## src/rtl/sar_pkg.sv

```systemverilog
// Shared types and slot timing for the SAR ADC controller.
// SAR_CMP_SYNC_EN lengthens each bit slot to cover the comparator synchronizer.
package sar_pkg;

  typedef enum logic [1:0] {IDLE, SAMPLE, CONVERT, DONE} state_t;

  localparam int unsigned SYNC_STAGES = 2;

  // Bit-slot length in cycles; the synchronizer delay is absorbed into every slot.
  function automatic int unsigned slot_len(input int unsigned settle_cycles);
`ifdef SAR_CMP_SYNC_EN
    return settle_cycles + SYNC_STAGES;
`else
    return settle_cycles;
`endif
  endfunction

endpackage

```

## src/rtl/sar_cmp_sync.sv

```systemverilog
// Two-flop synchronizer for the asynchronous comparator decision.
// Instantiated by sar_adc_ctrl only when SAR_CMP_SYNC_EN is defined.
module sar_cmp_sync
  import sar_pkg::*;
(
  input  logic clk,
  input  logic rst_n,
  input  logic d,
  output logic q
);

  logic [SYNC_STAGES-1:0] ff;

  always_ff @(posedge clk or negedge rst_n) begin
    if (!rst_n) ff <= '0;
    else        ff <= {ff[SYNC_STAGES-2:0], d};
  end

  assign q = ff[SYNC_STAGES-1];

endmodule

```

## src/rtl/sar_adc_ctrl.sv

```systemverilog
// Successive-approximation controller: sample phase, MSB-first bit trials, result capture.
// Define SAR_CMP_SYNC_EN to route cmp_in through a 2-flop synchronizer (longer bit slots).
module sar_adc_ctrl
  import sar_pkg::*;
#(
  parameter int unsigned WIDTH         = 8,
  parameter int unsigned SAMPLE_CYCLES = 4,
  parameter int unsigned SETTLE_CYCLES = 2
) (
  input  logic             clk,
  input  logic             rst_n,
  input  logic             ena,
  input  logic             start,
  input  logic             cmp_in,
  output logic             sample,
  output logic [WIDTH-1:0] dac_code,
  output logic             busy,
  output logic             done,
  output logic [WIDTH-1:0] result
);

  localparam int unsigned SLOT    = slot_len(SETTLE_CYCLES);
  localparam int unsigned CNT_MAX = (SAMPLE_CYCLES > SLOT) ? SAMPLE_CYCLES : SLOT;
  localparam int unsigned CNT_W   = $clog2(CNT_MAX + 1);
  localparam int unsigned IDX_W   = $clog2(WIDTH);

  state_t           state;
  logic [CNT_W-1:0] cnt;
  logic [IDX_W-1:0] idx;
  logic [WIDTH-1:0] code;
  logic             cmp_dec;
  logic [WIDTH-1:0] mask_c;
  logic [WIDTH-1:0] keep_c;

`ifdef SAR_CMP_SYNC_EN
  sar_cmp_sync u_cmp_sync (
    .clk   (clk),
    .rst_n (rst_n),
    .d     (cmp_in),
    .q     (cmp_dec)
  );
`else
  assign cmp_dec = cmp_in;
`endif

  // Bit under trial and the code after this slot's decision.
  assign mask_c = WIDTH'(1) << idx;
  assign keep_c = cmp_dec ? (code | mask_c) : (code & ~mask_c);

  always_ff @(posedge clk or negedge rst_n) begin
    if (!rst_n) begin
      state    <= IDLE;
      cnt      <= '0;
      idx      <= '0;
      code     <= '0;
      sample   <= 1'b0;
      busy     <= 1'b0;
      done     <= 1'b0;
      dac_code <= '0;
      result   <= '0;
    end else begin
      done <= 1'b0;
      if (!ena) begin
        state    <= IDLE;
        sample   <= 1'b0;
        busy     <= 1'b0;
        dac_code <= '0;
      end else begin
        case (state)
          IDLE: begin
            dac_code <= '0;
            if (start) begin
              state  <= SAMPLE;
              cnt    <= CNT_W'(SAMPLE_CYCLES - 1);
              sample <= 1'b1;
              busy   <= 1'b1;
            end
          end
          SAMPLE: begin
            if (cnt == '0) begin
              state    <= CONVERT;
              sample   <= 1'b0;
              idx      <= IDX_W'(WIDTH - 1);
              code     <= '0;
              cnt      <= CNT_W'(SLOT - 1);
              dac_code <= WIDTH'(1) << (WIDTH - 1);
            end else begin
              cnt <= cnt - CNT_W'(1);
            end
          end
          CONVERT: begin
            if (cnt == '0) begin
              code <= keep_c;
              if (idx == '0) begin
                state    <= DONE;
                done     <= 1'b1;
                result   <= keep_c;
                dac_code <= keep_c;
              end else begin
                idx      <= idx - IDX_W'(1);
                cnt      <= CNT_W'(SLOT - 1);
                dac_code <= keep_c | (mask_c >> 1);
              end
            end else begin
              cnt <= cnt - CNT_W'(1);
            end
          end
          DONE: begin
            // A held start relaunches straight from DONE so conversions run back-to-back.
            if (start) begin
              state    <= SAMPLE;
              cnt      <= CNT_W'(SAMPLE_CYCLES - 1);
              sample   <= 1'b1;
              dac_code <= '0;
            end else begin
              state    <= IDLE;
              busy     <= 1'b0;
              dac_code <= '0;
            end
          end
          default: state <= IDLE;
        endcase
      end
    end
  end

endmodule

```

## config.mk

```make
export PLATFORM = asap7
export DESIGN_NAME = sar_adc_ctrl
export DESIGN_NICKNAME = d
export VERILOG_FILES = /design/src/rtl/sar_pkg.sv /design/src/rtl/sar_cmp_sync.sv /design/src/rtl/sar_adc_ctrl.sv
export SDC_FILE = /design/constraint.sdc
export NUM_CORES = 1
export LEC_CHECK = 0
export BUFFER_PORTS_ARGS = -buffer_cell BUFx2_ASAP7_75t_R
export CAP_MARGIN = 10
export CORE_UTILIZATION = 59
export CORNER = WC
export DETAILED_ROUTE_END_ITERATION = 7
export GPL_ROUTABILITY_DRIVEN = 0
export PLACE_DENSITY = 0.81
export SYNTH_ARGS = -nofsm -noshare
export SYNTH_HDL_FRONTEND = slang
export SYNTH_SLANG_ARGS = --single-unit
```

## constraint.sdc

```tcl
# times in ps, capacitances in fF
create_clock -name clk -period 410 [get_ports clk]
set_clock_uncertainty 5 [all_clocks]
set_input_delay 41 -clock clk [delete_from_list [all_inputs] [get_ports clk]]
set_output_delay 41 -clock clk [all_outputs]
set_load 1 [all_outputs]
```

## asap7_excerpts/config.mk

```make
# Excerpt of asap7/config.mk
# The design's config.mk overrides what is set with ?=.
export DONT_USE_CELLS          = *x1p*_ASAP7* *xp*_ASAP7*
export DONT_USE_CELLS          += SDF* ICG*
export IO_PLACER_H             ?= M4
export IO_PLACER_V             ?= M5
export MIN_ROUTING_LAYER       ?= M2
export MIN_CLK_ROUTING_LAYER   ?= M4
export MAX_ROUTING_LAYER       ?= M7
```

## asap7_excerpts/tech.lef

```lef
# Excerpt of asap7/lef/asap7_tech_1x_201209.lef
LAYER M2
  TYPE ROUTING ;
  DIRECTION HORIZONTAL ;
  WIDTH 0.018 ;
  PITCH 0.045 0.036 ;
END M2
LAYER M3
  TYPE ROUTING ;
  DIRECTION VERTICAL ;
  PITCH 0.036 ;
  WIDTH 0.018 ;
END M3
LAYER M4
  TYPE ROUTING ;
  DIRECTION HORIZONTAL ;
  PITCH 0.048 ;
  WIDTH 0.024 ;
END M4
LAYER M5
  TYPE ROUTING ;
  DIRECTION VERTICAL ;
  PITCH 0.048 ;
  WIDTH 0.024 ;
END M5
LAYER M6
  TYPE ROUTING ;
  DIRECTION HORIZONTAL ;
  PITCH 0.064 ;
  WIDTH 0.032 ;
END M6
LAYER M7
  TYPE ROUTING ;
  DIRECTION VERTICAL ;
  PITCH 0.064 ;
  WIDTH 0.032 ;
  TYPE ROUTING ;
  DIRECTION VERTICAL ;
END M7
# Excerpt of asap7/lef/asap7sc7p5t_28_R_1x_220121a.lef
SITE asap7sc7p5t
  CLASS CORE ;
  SIZE 0.054 BY 0.270 ;
END asap7sc7p5t
```

## asap7_excerpts/setRC.tcl

```tcl
# Excerpt of asap7/setRC.tcl
# Resistance in kohm and capacitance in fF, per um of wire. Final timing uses extracted values instead.
set_layer_rc -layer M2 -resistance 4.62311E-02 -capacitance 1.84542E-01
set_layer_rc -layer M3 -resistance 3.63251E-02 -capacitance 1.53955E-01
set_layer_rc -layer M4 -resistance 2.03083E-02 -capacitance 1.89434E-01
set_layer_rc -layer M5 -resistance 1.93005E-02 -capacitance 1.71593E-01
set_layer_rc -layer M6 -resistance 1.18619E-02 -capacitance 1.76146E-01
set_layer_rc -layer M7 -resistance 1.25311E-02 -capacitance 1.47030E-01
set_wire_rc -signal -resistance 3.23151E-02 -capacitance 1.73323E-01
set_wire_rc -clock -resistance 5.13971E-02 -capacitance 1.44549E-01
```

## asap7_excerpts/cells.lib

```liberty
/* Excerpt of the cell library that the flow read, with its values unchanged. It holds, for a
   selection of cell families, the type with the most instances after synthesis of run 1. Some cells
   of the worst setup path after synthesis of run 1 are included. Some of that path's arcs have
   their delay table, with only the index points near the path's slews and loads. Where several
   tables fit an arc's edges, the slowest sets its delay; tables that set no delay on this path are
   left out. The other tables are samples, cut to their first index points. All files have the units
   and conditions of the first. Other cells, attributes and tables are omitted. */
/* asap7/lib/NLDM/asap7sc7p5t_AO_RVT_SS_nldm_211120.lib.gz */
library (asap7sc7p5t_AO_RVT_SS_nldm_211120) {
  delay_model : table_lookup;
  capacitive_load_unit (1,ff);
  leakage_power_unit : "1pW";
  time_unit : "1ps";
  voltage_unit : "1V";
  nom_temperature : 100;
  nom_voltage : 0.63;
  operating_conditions (PVT_0P63V_100C) {
    process : 1;
    temperature : 100;
    voltage : 0.63;
  }
  lu_table_template (delay_template_7x7_x1) {
    variable_1 : input_net_transition;
    variable_2 : total_output_net_capacitance;
  }
  cell (AO32x1_ASAP7_75t_R) {
    area : 0.11664;
    pin (Y) {
      direction : output;
      function : "(A1 * A2 * A3) + (B1 * B2)";
      timing () {
        related_pin : "B1";
        timing_sense : positive_unate;
        timing_type : combinational;
        when : "(A1 * A2 * !A3 * B2)";
        cell_rise (delay_template_7x7_x1) {
          index_1 ("10, 20, 40");
          index_2 ("0.72, 1.44, 2.88");
          values ( \
            "34.4663, 40.7022, 51.1411", \
            "37.7144, 43.8297, 54.2877", \
            "44.1145, 50.2219, 60.68" \
          );
        }
      }
    }
    pin (A1) {
      direction : input;
      capacitance : 0.466978;
    }
    pin (A2) {
      direction : input;
      capacitance : 0.382854;
    }
    pin (A3) {
      direction : input;
      capacitance : 0.431154;
    }
    pin (B1) {
      direction : input;
      capacitance : 0.415392;
    }
    pin (B2) {
      direction : input;
      capacitance : 0.373094;
    }
  }
}
/* asap7/lib/NLDM/asap7sc7p5t_INVBUF_RVT_SS_nldm_220122.lib.gz */
library (asap7sc7p5t_INVBUF_RVT_SS_nldm_211120) {
  lu_table_template (delay_template_7x7_x1) {
    variable_1 : input_net_transition;
    variable_2 : total_output_net_capacitance;
  }
  cell (BUFx2_ASAP7_75t_R) {
    area : 0.0729;
    pin (Y) {
      direction : output;
      function : "A";
      timing () {
        related_pin : "A";
        timing_sense : positive_unate;
        timing_type : combinational;
        cell_rise (delay_template_7x7_x1) {
          index_1 ("10, 20");
          index_2 ("1.44, 2.88, 5.76");
          values ( \
            "26.3042, 31.6256, 41.1868", \
            "29.897, 35.1704, 44.8399" \
          );
        }
      }
    }
    pin (A) {
      direction : input;
      capacitance : 0.5065;
    }
  }
  cell (INVx1_ASAP7_75t_R) {
    area : 0.04374;
    leakage_power () {
      value : 707.158;
    }
    pin (Y) {
      direction : output;
      function : "!A";
    }
    pin (A) {
      direction : input;
      capacitance : 0.578766;
    }
  }
}
/* asap7/lib/NLDM/asap7sc7p5t_OA_RVT_SS_nldm_211120.lib.gz */
library (asap7sc7p5t_OA_RVT_SS_nldm_211120) {
  cell (OA21x2_ASAP7_75t_R) {
    area : 0.10206;
    leakage_power () {
      value : 2495.68;
    }
    pin (Y) {
      direction : output;
      function : "(A1 * B) + (A2 * B)";
    }
    pin (A1) {
      direction : input;
      capacitance : 0.513005;
    }
    pin (A2) {
      direction : input;
      capacitance : 0.542924;
    }
    pin (B) {
      direction : input;
      capacitance : 0.531608;
    }
  }
}
/* asap7/lib/NLDM/asap7sc7p5t_SEQ_RVT_SS_nldm_220123.lib */
library (asap7sc7p5t_SEQ_RVT_SS_nldm_220123) {
  lu_table_template (delay_template_7x7) {
    variable_1 : input_net_transition;
    variable_2 : total_output_net_capacitance;
  }
  power_lut_template (passive_power_template_7x1) {
    variable_1 : input_transition_time;
  }
  cell (DFFASRHQNx1_ASAP7_75t_R) {
    area : 0.37908;
    leakage_power () {
      value : 4004.39;
    }
    pin (QN) {
      direction : output;
      function : "IQN";
      timing () {
        related_pin : "CLK";
        timing_sense : non_unate;
        timing_type : rising_edge;
        cell_fall (delay_template_7x7) {
          index_1 ("5, 10");
          index_2 ("2.88, 5.76");
          values ( \
            "103.894, 124.444", \
            "105.75, 126.286" \
          );
        }
      }
    }
    pin (CLK) {
      direction : input;
      capacitance : 0.433982;
      internal_power () {
        when : "(!D * !RESETN * !SETN * !QN)";
        rise_power (passive_power_template_7x1) {
          index_1 ("5, 10");
          values ( \
            "0.212268, 0.210696" \
          );
        }
      }
    }
    pin (D) {
      direction : input;
      capacitance : 0.527811;
    }
    pin (RESETN) {
      direction : input;
      capacitance : 0.704025;
    }
    pin (SETN) {
      direction : input;
      capacitance : 1.02641;
    }
    ff (IQN,IQNN) {
      clear : "!SETN";
      clocked_on : "CLK";
      next_state : "!D";
      preset : "!RESETN";
    }
  }
}
/* asap7/lib/NLDM/asap7sc7p5t_SIMPLE_RVT_SS_nldm_211120.lib.gz */
library (asap7sc7p5t_SIMPLE_RVT_SS_nldm_211120) {
  lu_table_template (delay_template_7x7_x1) {
    variable_1 : input_net_transition;
    variable_2 : total_output_net_capacitance;
  }
  cell (AND3x1_ASAP7_75t_R) {
    area : 0.08748;
    leakage_power () {
      value : 1507.8;
    }
    pin (Y) {
      direction : output;
      function : "(A * B * C)";
    }
    pin (A) {
      direction : input;
      capacitance : 0.548668;
    }
    pin (B) {
      direction : input;
      capacitance : 0.511133;
    }
    pin (C) {
      direction : input;
      capacitance : 0.510343;
    }
  }
  cell (NAND2x1_ASAP7_75t_R) {
    area : 0.08748;
    leakage_power () {
      value : 1019.9;
    }
    pin (Y) {
      direction : output;
      function : "(!A) + (!B)";
    }
    pin (A) {
      direction : input;
      capacitance : 0.924899;
    }
    pin (B) {
      direction : input;
      capacitance : 0.924444;
    }
  }
  cell (NAND3x2_ASAP7_75t_R) {
    area : 0.2916;
    pin (Y) {
      direction : output;
      function : "(!A) + (!B) + (!C)";
      timing () {
        related_pin : "C";
        timing_sense : negative_unate;
        timing_type : combinational;
        cell_rise (delay_template_7x7_x1) {
          index_1 ("80, 160");
          index_2 ("5.76, 11.52");
          values ( \
            "63.0631, 82.1562", \
            "86.6227, 111.003" \
          );
        }
      }
    }
    pin (A) {
      direction : input;
      capacitance : 2.46724;
    }
    pin (B) {
      direction : input;
      capacitance : 2.40927;
    }
    pin (C) {
      direction : input;
      capacitance : 2.20627;
    }
  }
  cell (OR3x1_ASAP7_75t_R) {
    area : 0.08748;
    pin (Y) {
      direction : output;
      function : "(A) + (B) + (C)";
      timing () {
        related_pin : "C";
        timing_sense : positive_unate;
        timing_type : combinational;
        cell_rise (delay_template_7x7_x1) {
          index_1 ("40, 80");
          index_2 ("0.72, 1.44, 2.88");
          values ( \
            "31.9927, 36.9696, 46.4907", \
            "40.4234, 45.4454, 54.9813" \
          );
        }
      }
    }
    pin (A) {
      direction : input;
      capacitance : 0.549179;
    }
    pin (B) {
      direction : input;
      capacitance : 0.510903;
    }
    pin (C) {
      direction : input;
      capacitance : 0.511424;
    }
  }
}
```

* The excerpt's cells in the synthesized netlist of run 1
** Cells by type
- DFFASRHQNx1 :: count 35, area of all instances 13.268 µm²
- INVx1 :: count 34, area of all instances 1.487 µm²
- NAND2x1 :: count 14, area of all instances 1.225 µm²
- OA21x2 :: count 11, area of all instances 1.123 µm²
- AND3x1 :: count 11, area of all instances 0.962 µm²
- OR3x1 :: count 8, area of all instances 0.700 µm²
- AO32x1 :: count 5, area of all instances 0.583 µm²
- BUFx2 :: count 3, area of all instances 0.219 µm²
- NAND3x2 :: count 2, area of all instances 0.583 µm²
- other types (24) :: count 88, area of all instances 9.783 µm²
- all cells :: count 211, area of all instances 29.933 µm²

* Cell delays on the worst setup path before layout of run 1
Ideal clock, no wire load.
** Launch
- Path kind :: reg-to-reg
- Clock arrival at the launching flip-flop :: 0.0 ps
** Arc by arc
- DFFASRHQNx1 :: arc CLK -> QN, edge in and out rise -> fall, input slew 0.0 ps, fanout 6, load capacitance 5.49 fF, arc delay 120.7 ps
- NAND3x2 :: arc C -> Y, edge in and out fall -> rise, input slew 84.5 ps, fanout 8, load capacitance 5.95 fF, arc delay 65.0 ps
- OR3x1 :: arc C -> Y, edge in and out rise -> rise, input slew 75.1 ps, fanout 1, load capacitance 0.42 fF, arc delay 37.3 ps
- AO32x1 :: arc B1 -> Y, edge in and out rise -> rise, input slew 13.3 ps, fanout 3, load capacitance 1.98 fF, arc delay 45.7 ps
- AO32x1 :: arc B1 -> Y, edge in and out rise -> rise, input slew 38.1 ps, fanout 1, load capacitance 0.51 fF, arc delay 41.7 ps
- BUFx2 :: arc A -> Y, edge in and out rise -> rise, input slew 19.1 ps, fanout 1, load capacitance 0.53 fF, arc delay 26.2 ps
** End of the path
- Arrival :: 336.6 ps
- Data required time :: 371.7 ps
- Slack :: 35.2 ps

==> results.py, run 1 <==
metrics = {
    "synthesis": {
        "postSynth.asyncResetShare_pct": 100.0,
        "ys_seq_area_share_pct": 44.33,
        "synth.distinct_cells": 33,
        "ys_ff_latch": 35,
        "postSynthAreaPerCell_um2": 0.1419,
        "yosys_warnings": 1,
        "dominantRegCellSynth": "DFFASRHQNx1_ASAP7_75t_R",
        "post_synth_inst_count": 211,
        "synthesized_cell_area_um2": 29.93,
    },
    "critical_path": {
        "reg2reg_setup_slack_ps": 16,
        "r2r_cells": 4,
        "worstPathMaxFanout": 10,
        "critPathSlowestCell": "DFFASRHQNx1_ASAP7_75t_R",
        "setup.worst_path.end_class": "flip-flop",
        "worst_path_dominant_cell_family": "simple AND/OR/NAND/NOR gates",
        "critPathArrivalTime_ps": 442,
        "critical_path.max_stage_delay_ps": 134,
        "regToRegStartpoint": "cnt[1]$_DFFE_PN0P_",
        "timing_worst_setup_path_type": "flip-flop to flip-flop",
        "worstPathRequired_ps": 458,
        "crit_path_cell_trace": "NAND3x2 > OR5x1 > AND2x2 > AOI21x1",
        "timing.critical_path.buf_inv": 0,
        "cp-startpoint": "cnt[1]$_DFFE_PN0P_",
        "critical_path.reg2reg.endpoint": "result[2]$_DFFE_PN0P_",
        "timing.critical_path.from_type": "flip-flop",
    },
    "global_routing": {
        "grt_start_max_net_pins": 36,
        "grt_overflow_total": 0,
        "first_global_vias": 1934,
        "grt_util_all_layers_pct": 8.057,
        "grt_first_pass_wirelength_um": 888,
    },
    "sta": {
        "slew_violations": 0,
        "finalHoldViolations": 0,
        "finalSetupViolations": 0,
        "worst_slew_pin_slew_ps": 230.9,
        "finalCriticalPeriod_ps": 393.6,
        "timing.final.crit_share_pct": 96.00,
        "relSlewSlack_pct": 27.84,
        "max_freq_ghz": 2.541,
        "worst_hold_slack_ps": 11.63,
        "fin_tns_setup_ps": 0,
        "grt_setup_unrepaired": "false",
    },
    "clock_network": {
        "cts.sink_count": 35,
        "worst_setup_hold_path_clk_slew_ps": 54,
        "post_cts.resized_instances": 0,
        "cts.path.max_buffers": 2,
        "number_of_clock_buffers_inserted_by_tritoncts": 5,
        "cts_hold_buffers": 3,
        "clockRootBuffer": "BUFx2_ASAP7_75t_R",
        "cts_htree_levels": 2,
        "cts_tree": "built",
        "worstSkewPairLatency_ps": 81,
        "postCtsSetupRepairBufs": 0,
    },
    "floorplan": {
        "floorplan.initialDensity_pct": 60.28,
        "floorplan.rows": 26,
        "core_box_area_um2": 49.66,
        "pin_count": 24,
        "die_w_um": 9.122,
        "die_height_um": 9.122,
        "design.die.area_um2": 83.21,
    },
    "cells_and_area": {
        "area_delta_synth_final_pct": 16.80,
        "fillCellCount": 291,
        "insertedDiodeCount": 0,
        "final_layout_size_suffix_gt1_share_pct": 30.22,
        "final_nets": 282,
        "finish.cell_count_without_fillers": 330,
    },
    "power_and_ir_drop": {
        "cellLeakagePower_nw": 332.8,
        "post-layout-total-power_w": 0.0002780,
        "power.ir.vdd_worst_mv": 1.821,
        "power.density_cell_area_mw_per_mm2": 7953,
    },
    "flow_run": {
        "drv.max_cap_violation_count": 0,
    },
    "detailed_routing": {
        "post_drt_via_cell_ratio": 6.267,
        "drt-pass1-iter-count": 3,
        "routed_wirelength_um": 513,
        "route.detailed.wl_per_inst_um": 1.555,
        "dr_total_vias": 2068,
        "ant_nets": 0,
        "initialDrtViolationCount": 17,
        "detail_route.drc_violations": 0,
    },
    "hold_path": {
        "min_delay_path_depth": 3,
        "min_from": "start",
        "min_to": "sample$_DFFE_PN0P_",
        "holdCritPathClass": "primary input to flip-flop",
    },
    "place": {
        "numPortBuffers": 23,
        "hpwl_reported_at_the_end_of_detailed_placement_um": 396.4,
        "placed_cells": 319,
    },
    "outcome": {
        "run_status": "complete, no violations",
    },
}
-- kinds of logic after synthesis --
| logic type | share of synthesized area (%) |
|---|---|
| simple gates | 21.87 |
| flops | 44.33 |
| compound gates | 22.26 |
| buf+inv | 10.86 |
| other cells | 0.1461 |
| xor+xnor | 0.5358 |
-- layout make-up --
type	instances	area, µm²	share of cell area (%)
clock inverters	2	0.1895	0.5421
clock buffers	6	0.5395	1.543
tie cells	35	1.531	4.379
inverters	35	1.545	4.420
well taps	52	1.516	4.337
multi-input cells	124	13.37	38.24
flip-flops and latches	35	13.27	37.95
repair buffers	41	3.003	8.591
-- report_power, final --
part,internal (W),switching [W]
clock,0.0000185,0.0000285
combinational,0.0000560,0.0000700
sequential,0.0000862,0.0000185
-- layout by cell type, fill, tap and decap left out, drive strengths merged, types with 3 or more instances in the layout --
| cell type | count |
|---|---|
| OR4 | 4 |
| BUF | 47 |
| AOI21 | 9 |
| AND4 | 3 |
| OR3 | 8 |
| AO32 | 5 |
| OA21 | 11 |
| DFFASRHQN | 35 |
| AO21 | 9 |
| OAI22 | 10 |
| NOR2 | 8 |
| TIEHI | 35 |
| AND3 | 11 |
| NAND2 | 14 |
| NAND3 | 3 |
| INV | 37 |
| AND2 | 11 |
| OAI21 | 5 |
| OA211 | 6 |
-- worst max path at each step --
stage | end | slack [ps] | cells past startpoint
global route | result[2]$_DFFE_PN0P_ | 0.03 | 4
detailed placement | code[3]$_DFFE_PN0P_ | 22 | 4
global placement | code[4]$_DFFE_PN0P_ | 26 | 4
CTS | idx[0]$_DFFE_PN0P_ | 15 | 4
floorplan | cnt[1]$_DFFE_PN0P_ | 35 | 5
finish | result[2]$_DFFE_PN0P_ | 16 | 4
-- layer usage --
layer / GRT usage [%] / routed length [µm] / vias to the layer above
M7: 0 / 0 / -
M6: 0 / 0 / 0
M5: 2.903 / 18 / 0
M4: 2.203 / 38 / 22
M3: 17.09 / 274 / 108
M2: 17.00 / 181 / 1134
M1: - / - / 804
-- worst min-delay path: stages --
cell and delay (ps):
BUFx2_ASAP7_75t_R 29, AO21x1_ASAP7_75t_R 33, AND3x1_ASAP7_75t_R 24
-- cell usage after synthesis (2+ instances only) --
master                   instances  area, µm²
BUFx2_ASAP7_75t_R                3     0.2187
NAND3x2_ASAP7_75t_R              2     0.5832
AOI21x1_ASAP7_75t_R              9      1.050
NOR2x1_ASAP7_75t_R               8     0.6998
INVx1_ASAP7_75t_R               34      1.487
NAND2x1_ASAP7_75t_R             14      1.225
OA21x2_ASAP7_75t_R              11      1.123
AND3x1_ASAP7_75t_R              11     0.9623
AO21x1_ASAP7_75t_R               8     0.6998
AND2x2_ASAP7_75t_R              10     0.8748
BUFx3_ASAP7_75t_R                9     0.7873
OA211x2_ASAP7_75t_R              6     0.6998
OAI22x1_ASAP7_75t_R             10      1.458
OR3x1_ASAP7_75t_R                8     0.6998
DFFASRHQNx1_ASAP7_75t_R         35      13.27
AO32x1_ASAP7_75t_R               5     0.5832
OR4x1_ASAP7_75t_R                4     0.4082
BUFx6f_ASAP7_75t_R               3     0.4374
AND4x1_ASAP7_75t_R               3     0.3062
OAI21x1_ASAP7_75t_R              5     0.5832
-- metrics by stage --
stage          cell area (µm²)  utilization, %  worst slack, ps
3_5_place_dp             34.02           68.50            22.11
3_3_place_gp             34.02           68.50            26.30
2_1_floorplan            31.42               -            35.16
6_report                 34.96           70.41            16.41
5_1_grt                  34.96           70.41          0.03217
4_1_cts                  34.96           70.41            15.49
-- registers in the layout, summed over array words and instances (netlist names) --
name / count
code: 8
sample: 1
cnt: 3
dac_code: 8
state: 2
busy: 1
idx: 3
result: 8
done: 1
(Power assumes the default switching activity.)
==> run 2, diff against run 1 <==
Settings changed: CORE_ASPECT_RATIO from default to 0.75, CORE_UTILIZATION 59 to 55, PLACE_DENSITY 0.81 to 0.77.
==> run 2 against run 1 <==
  * Routed wire length is 6.6% higher
  * Cell area grew 0.96%
  * Utilization fell by 3.4 points
  * Via count increased by 2.2%
  * Sequential share of layout area decreased by 0.36 points
  * Non-clock buffer count up 4
  * Cell count shrank 0.61%
  * Combinational power rose by 5%
  * Setup slack got worse by 2.4 ps
  * Largest power group unchanged
  * Sequential power about the same
==> results.py, run 2 (synthesis results as in run 1) <==
metrics = {
    "outcome": {
        "run_status": "complete, no violations",
    },
    "global_routing": {
        "grt_overflow_total": 0,
        "grt_start_max_net_pins": 36,
        "first_global_vias": 1930,
        "grt_first_pass_wirelength_um": 897,
        "grt_util_all_layers_pct": 8.082,
    },
    "cells_and_area": {
        "final_layout_size_suffix_gt1_share_pct": 31.56,
        "insertedDiodeCount": 0,
        "layout_commonest_cell": "BUFx2_ASAP7_75t_R",
        "final_nets": 286,
        "reg_top3": "code: 8 flops, dac_code: 8 flops, result: 8 flops",
        "layout_common_cells": "BUFx2_ASAP7_75t_R, DFFASRHQNx1_ASAP7_75t_R, TIEHIx1_ASAP7_75t_R, INVx1_ASAP7_75t_R, NAND2x1_ASAP7_75t_R",
        "area_delta_synth_final_pct": 17.92,
    },
    "critical_path": {
        "worst_path_dominant_cell_family": "simple AND/OR/NAND/NOR gates",
        "setup.worst_path.end_class": "flip-flop",
        "worstPathRequired_ps": 451,
        "crit_path_cell_trace": "NAND3x2 > OR5x2 > AND2x2 > AOI21x1",
        "r2r_cells": 4,
        "reg2reg_setup_slack_ps": 14,
        "worstPathMaxFanout": 10,
        "timing.critical_path.from_type": "flip-flop",
        "critical_path.max_stage_delay_ps": 131,
        "critPathArrivalTime_ps": 437,
        "critical_path.reg2reg.endpoint": "result[4]$_DFFE_PN0P_",
        "critPathSlowestCell": "DFFASRHQNx1_ASAP7_75t_R",
        "timing_worst_setup_path_type": "flip-flop to flip-flop",
        "cp-startpoint": "cnt[1]$_DFFE_PN0P_",
        "timing.critical_path.buf_inv": 0,
        "regToRegStartpoint": "cnt[1]$_DFFE_PN0P_",
    },
    "place": {
        "numPortBuffers": 23,
        "pre_cts_slack_ps": 7.440,
        "hpwl_reported_at_the_end_of_detailed_placement_um": 416.8,
    },
    "detailed_routing": {
        "dr_total_vias": 2113,
        "route.detailed.wl_per_inst_um": 1.668,
        "post_drt_via_cell_ratio": 6.442,
        "routed_wirelength_um": 547,
        "ant_nets": 0,
        "drt-pass1-iter-count": 4,
        "detail_route.drc_violations": 0,
        "initialDrtViolationCount": 33,
    },
    "sta": {
        "slew_violations": 0,
        "worst_slew_pin_slew_ps": 231.8,
        "fin_tns_setup_ps": 0,
        "grt_setup_unrepaired": "false",
        "finalSetupViolations": 0,
        "finalHoldViolations": 0,
        "final_critical_path_setup_slack_ps": 14.03,
        "timing.final.crit_share_pct": 96.58,
        "finalCriticalPeriod_ps": 396.0,
        "max_freq_ghz": 2.525,
        "relSlewSlack_pct": 27.55,
        "worst_hold_slack_ps": 15.26,
    },
    "floorplan": {
        "pin_count": 24,
        "floorplan.rows": 23,
        "core_box_area_um2": 52.65,
        "floorplan.initialDensity_pct": 56.85,
        "die_w_um": 10.52,
        "die_height_um": 8.389,
        "design.die.area_um2": 88.24,
    },
    "clock_network": {
        "worst_setup_hold_path_clk_slew_ps": 46,
        "cts.path.max_buffers": 2,
        "cts_htree_levels": 2,
        "clockRootBuffer": "BUFx2_ASAP7_75t_R",
        "cts.sink_count": 35,
        "cts_tree": "built",
        "number_of_clock_buffers_inserted_by_tritoncts": 5,
        "worstSkewPairLatency_ps": 77,
    },
    "hold_path": {
        "min_delay_path_depth": 3,
        "min_to": "sample$_DFFE_PN0P_",
        "min_from": "start",
        "holdCritPathClass": "primary input to flip-flop",
    },
    "power_and_ir_drop": {
        "power.ir.vdd_worst_mv": 3.358,
        "cellLeakagePower_nw": 343.3,
        "power.density_cell_area_mw_per_mm2": 8066,
    },
    "flow_run": {
        "drv.max_cap_violation_count": 0,
    },
}
## run 2: report_power, final
| part | leakage (nW) | switching (W) | internal, W |
|---|---|---|---|
| logic | 249 | 0.0000734 | 0.0000588 |
| clock network | 12.3 | 0.0000242 | 0.0000243 |
| registers | 82.4 | 0.0000173 | 0.0000863 |
## run 2: area by class of cell
class                      instances  area, µm²
clock buffer                       8     0.7873
timing repair buffer              45      3.441
multi-input combinational        124      13.38
tap                               46      1.341
fill                             317      17.35
tie                               35      1.531
inverter                          35      1.545
sequential                        35      13.27
## run 2: worst max path at each step
| stage | end | slack, ps | depth (start not counted) |
|---|---|---|---|
| after floorplan | cnt[1]$_DFFE_PN0P_ | 35 | 5 |
| after global placement | result[3]$_DFFE_PN0P_ | 13 | 4 |
| after detailed placement | result[6]$_DFFE_PN0P_ | 7 | 4 |
| after CTS | result[4]$_DFFE_PN0P_ | 0.7 | 4 |
| after global routing | result[2]$_DFFE_PN0P_ | 3 | 4 |
| final | result[4]$_DFFE_PN0P_ | 14 | 4 |
## run 2: repair_timing
action / in CTS / in global routing
resized for setup: 0 / 1
endpoints found under the setup margin: 0 / 8
setup buffers: 0 / 2
hold buffers: 3 / 0
hold endpoints to repair: 20 / 0
## run 2: routing by layer
layer / track usage, % / vias to the layer above / wire length (µm) / part of all wire, %
M5: 2.097 / 0 / 13 / 2.4
M6: 0 / 0 / 0 / 0
M3: 14.53 / 132 / 245 / 45
M1: - / 812 / - / -
M7: 0 / - / 0 / 0
M2: 20.48 / 1150 / 231 / 42
M4: 2.694 / 19 / 57 / 10
## run 2: through the flow
step	instances	power, W	util (%)	cell area [µm²]
4_1_cts	326	0.0002840	66.60	35.06
6_report	328	0.0002847	67.05	35.30
3_3_place_gp	315	0.0002346	64.69	34.06
2_1_floorplan	245	0.0002181	-	31.42
5_1_grt	328	0.0002953	67.05	35.30
3_5_place_dp	315	0.0002360	64.69	34.06
## run 2: worst min-delay path: stages
cell	delay, ps
BUFx2_ASAP7_75t_R	29
AO21x1_ASAP7_75t_R	32
AND3x1_ASAP7_75t_R	23
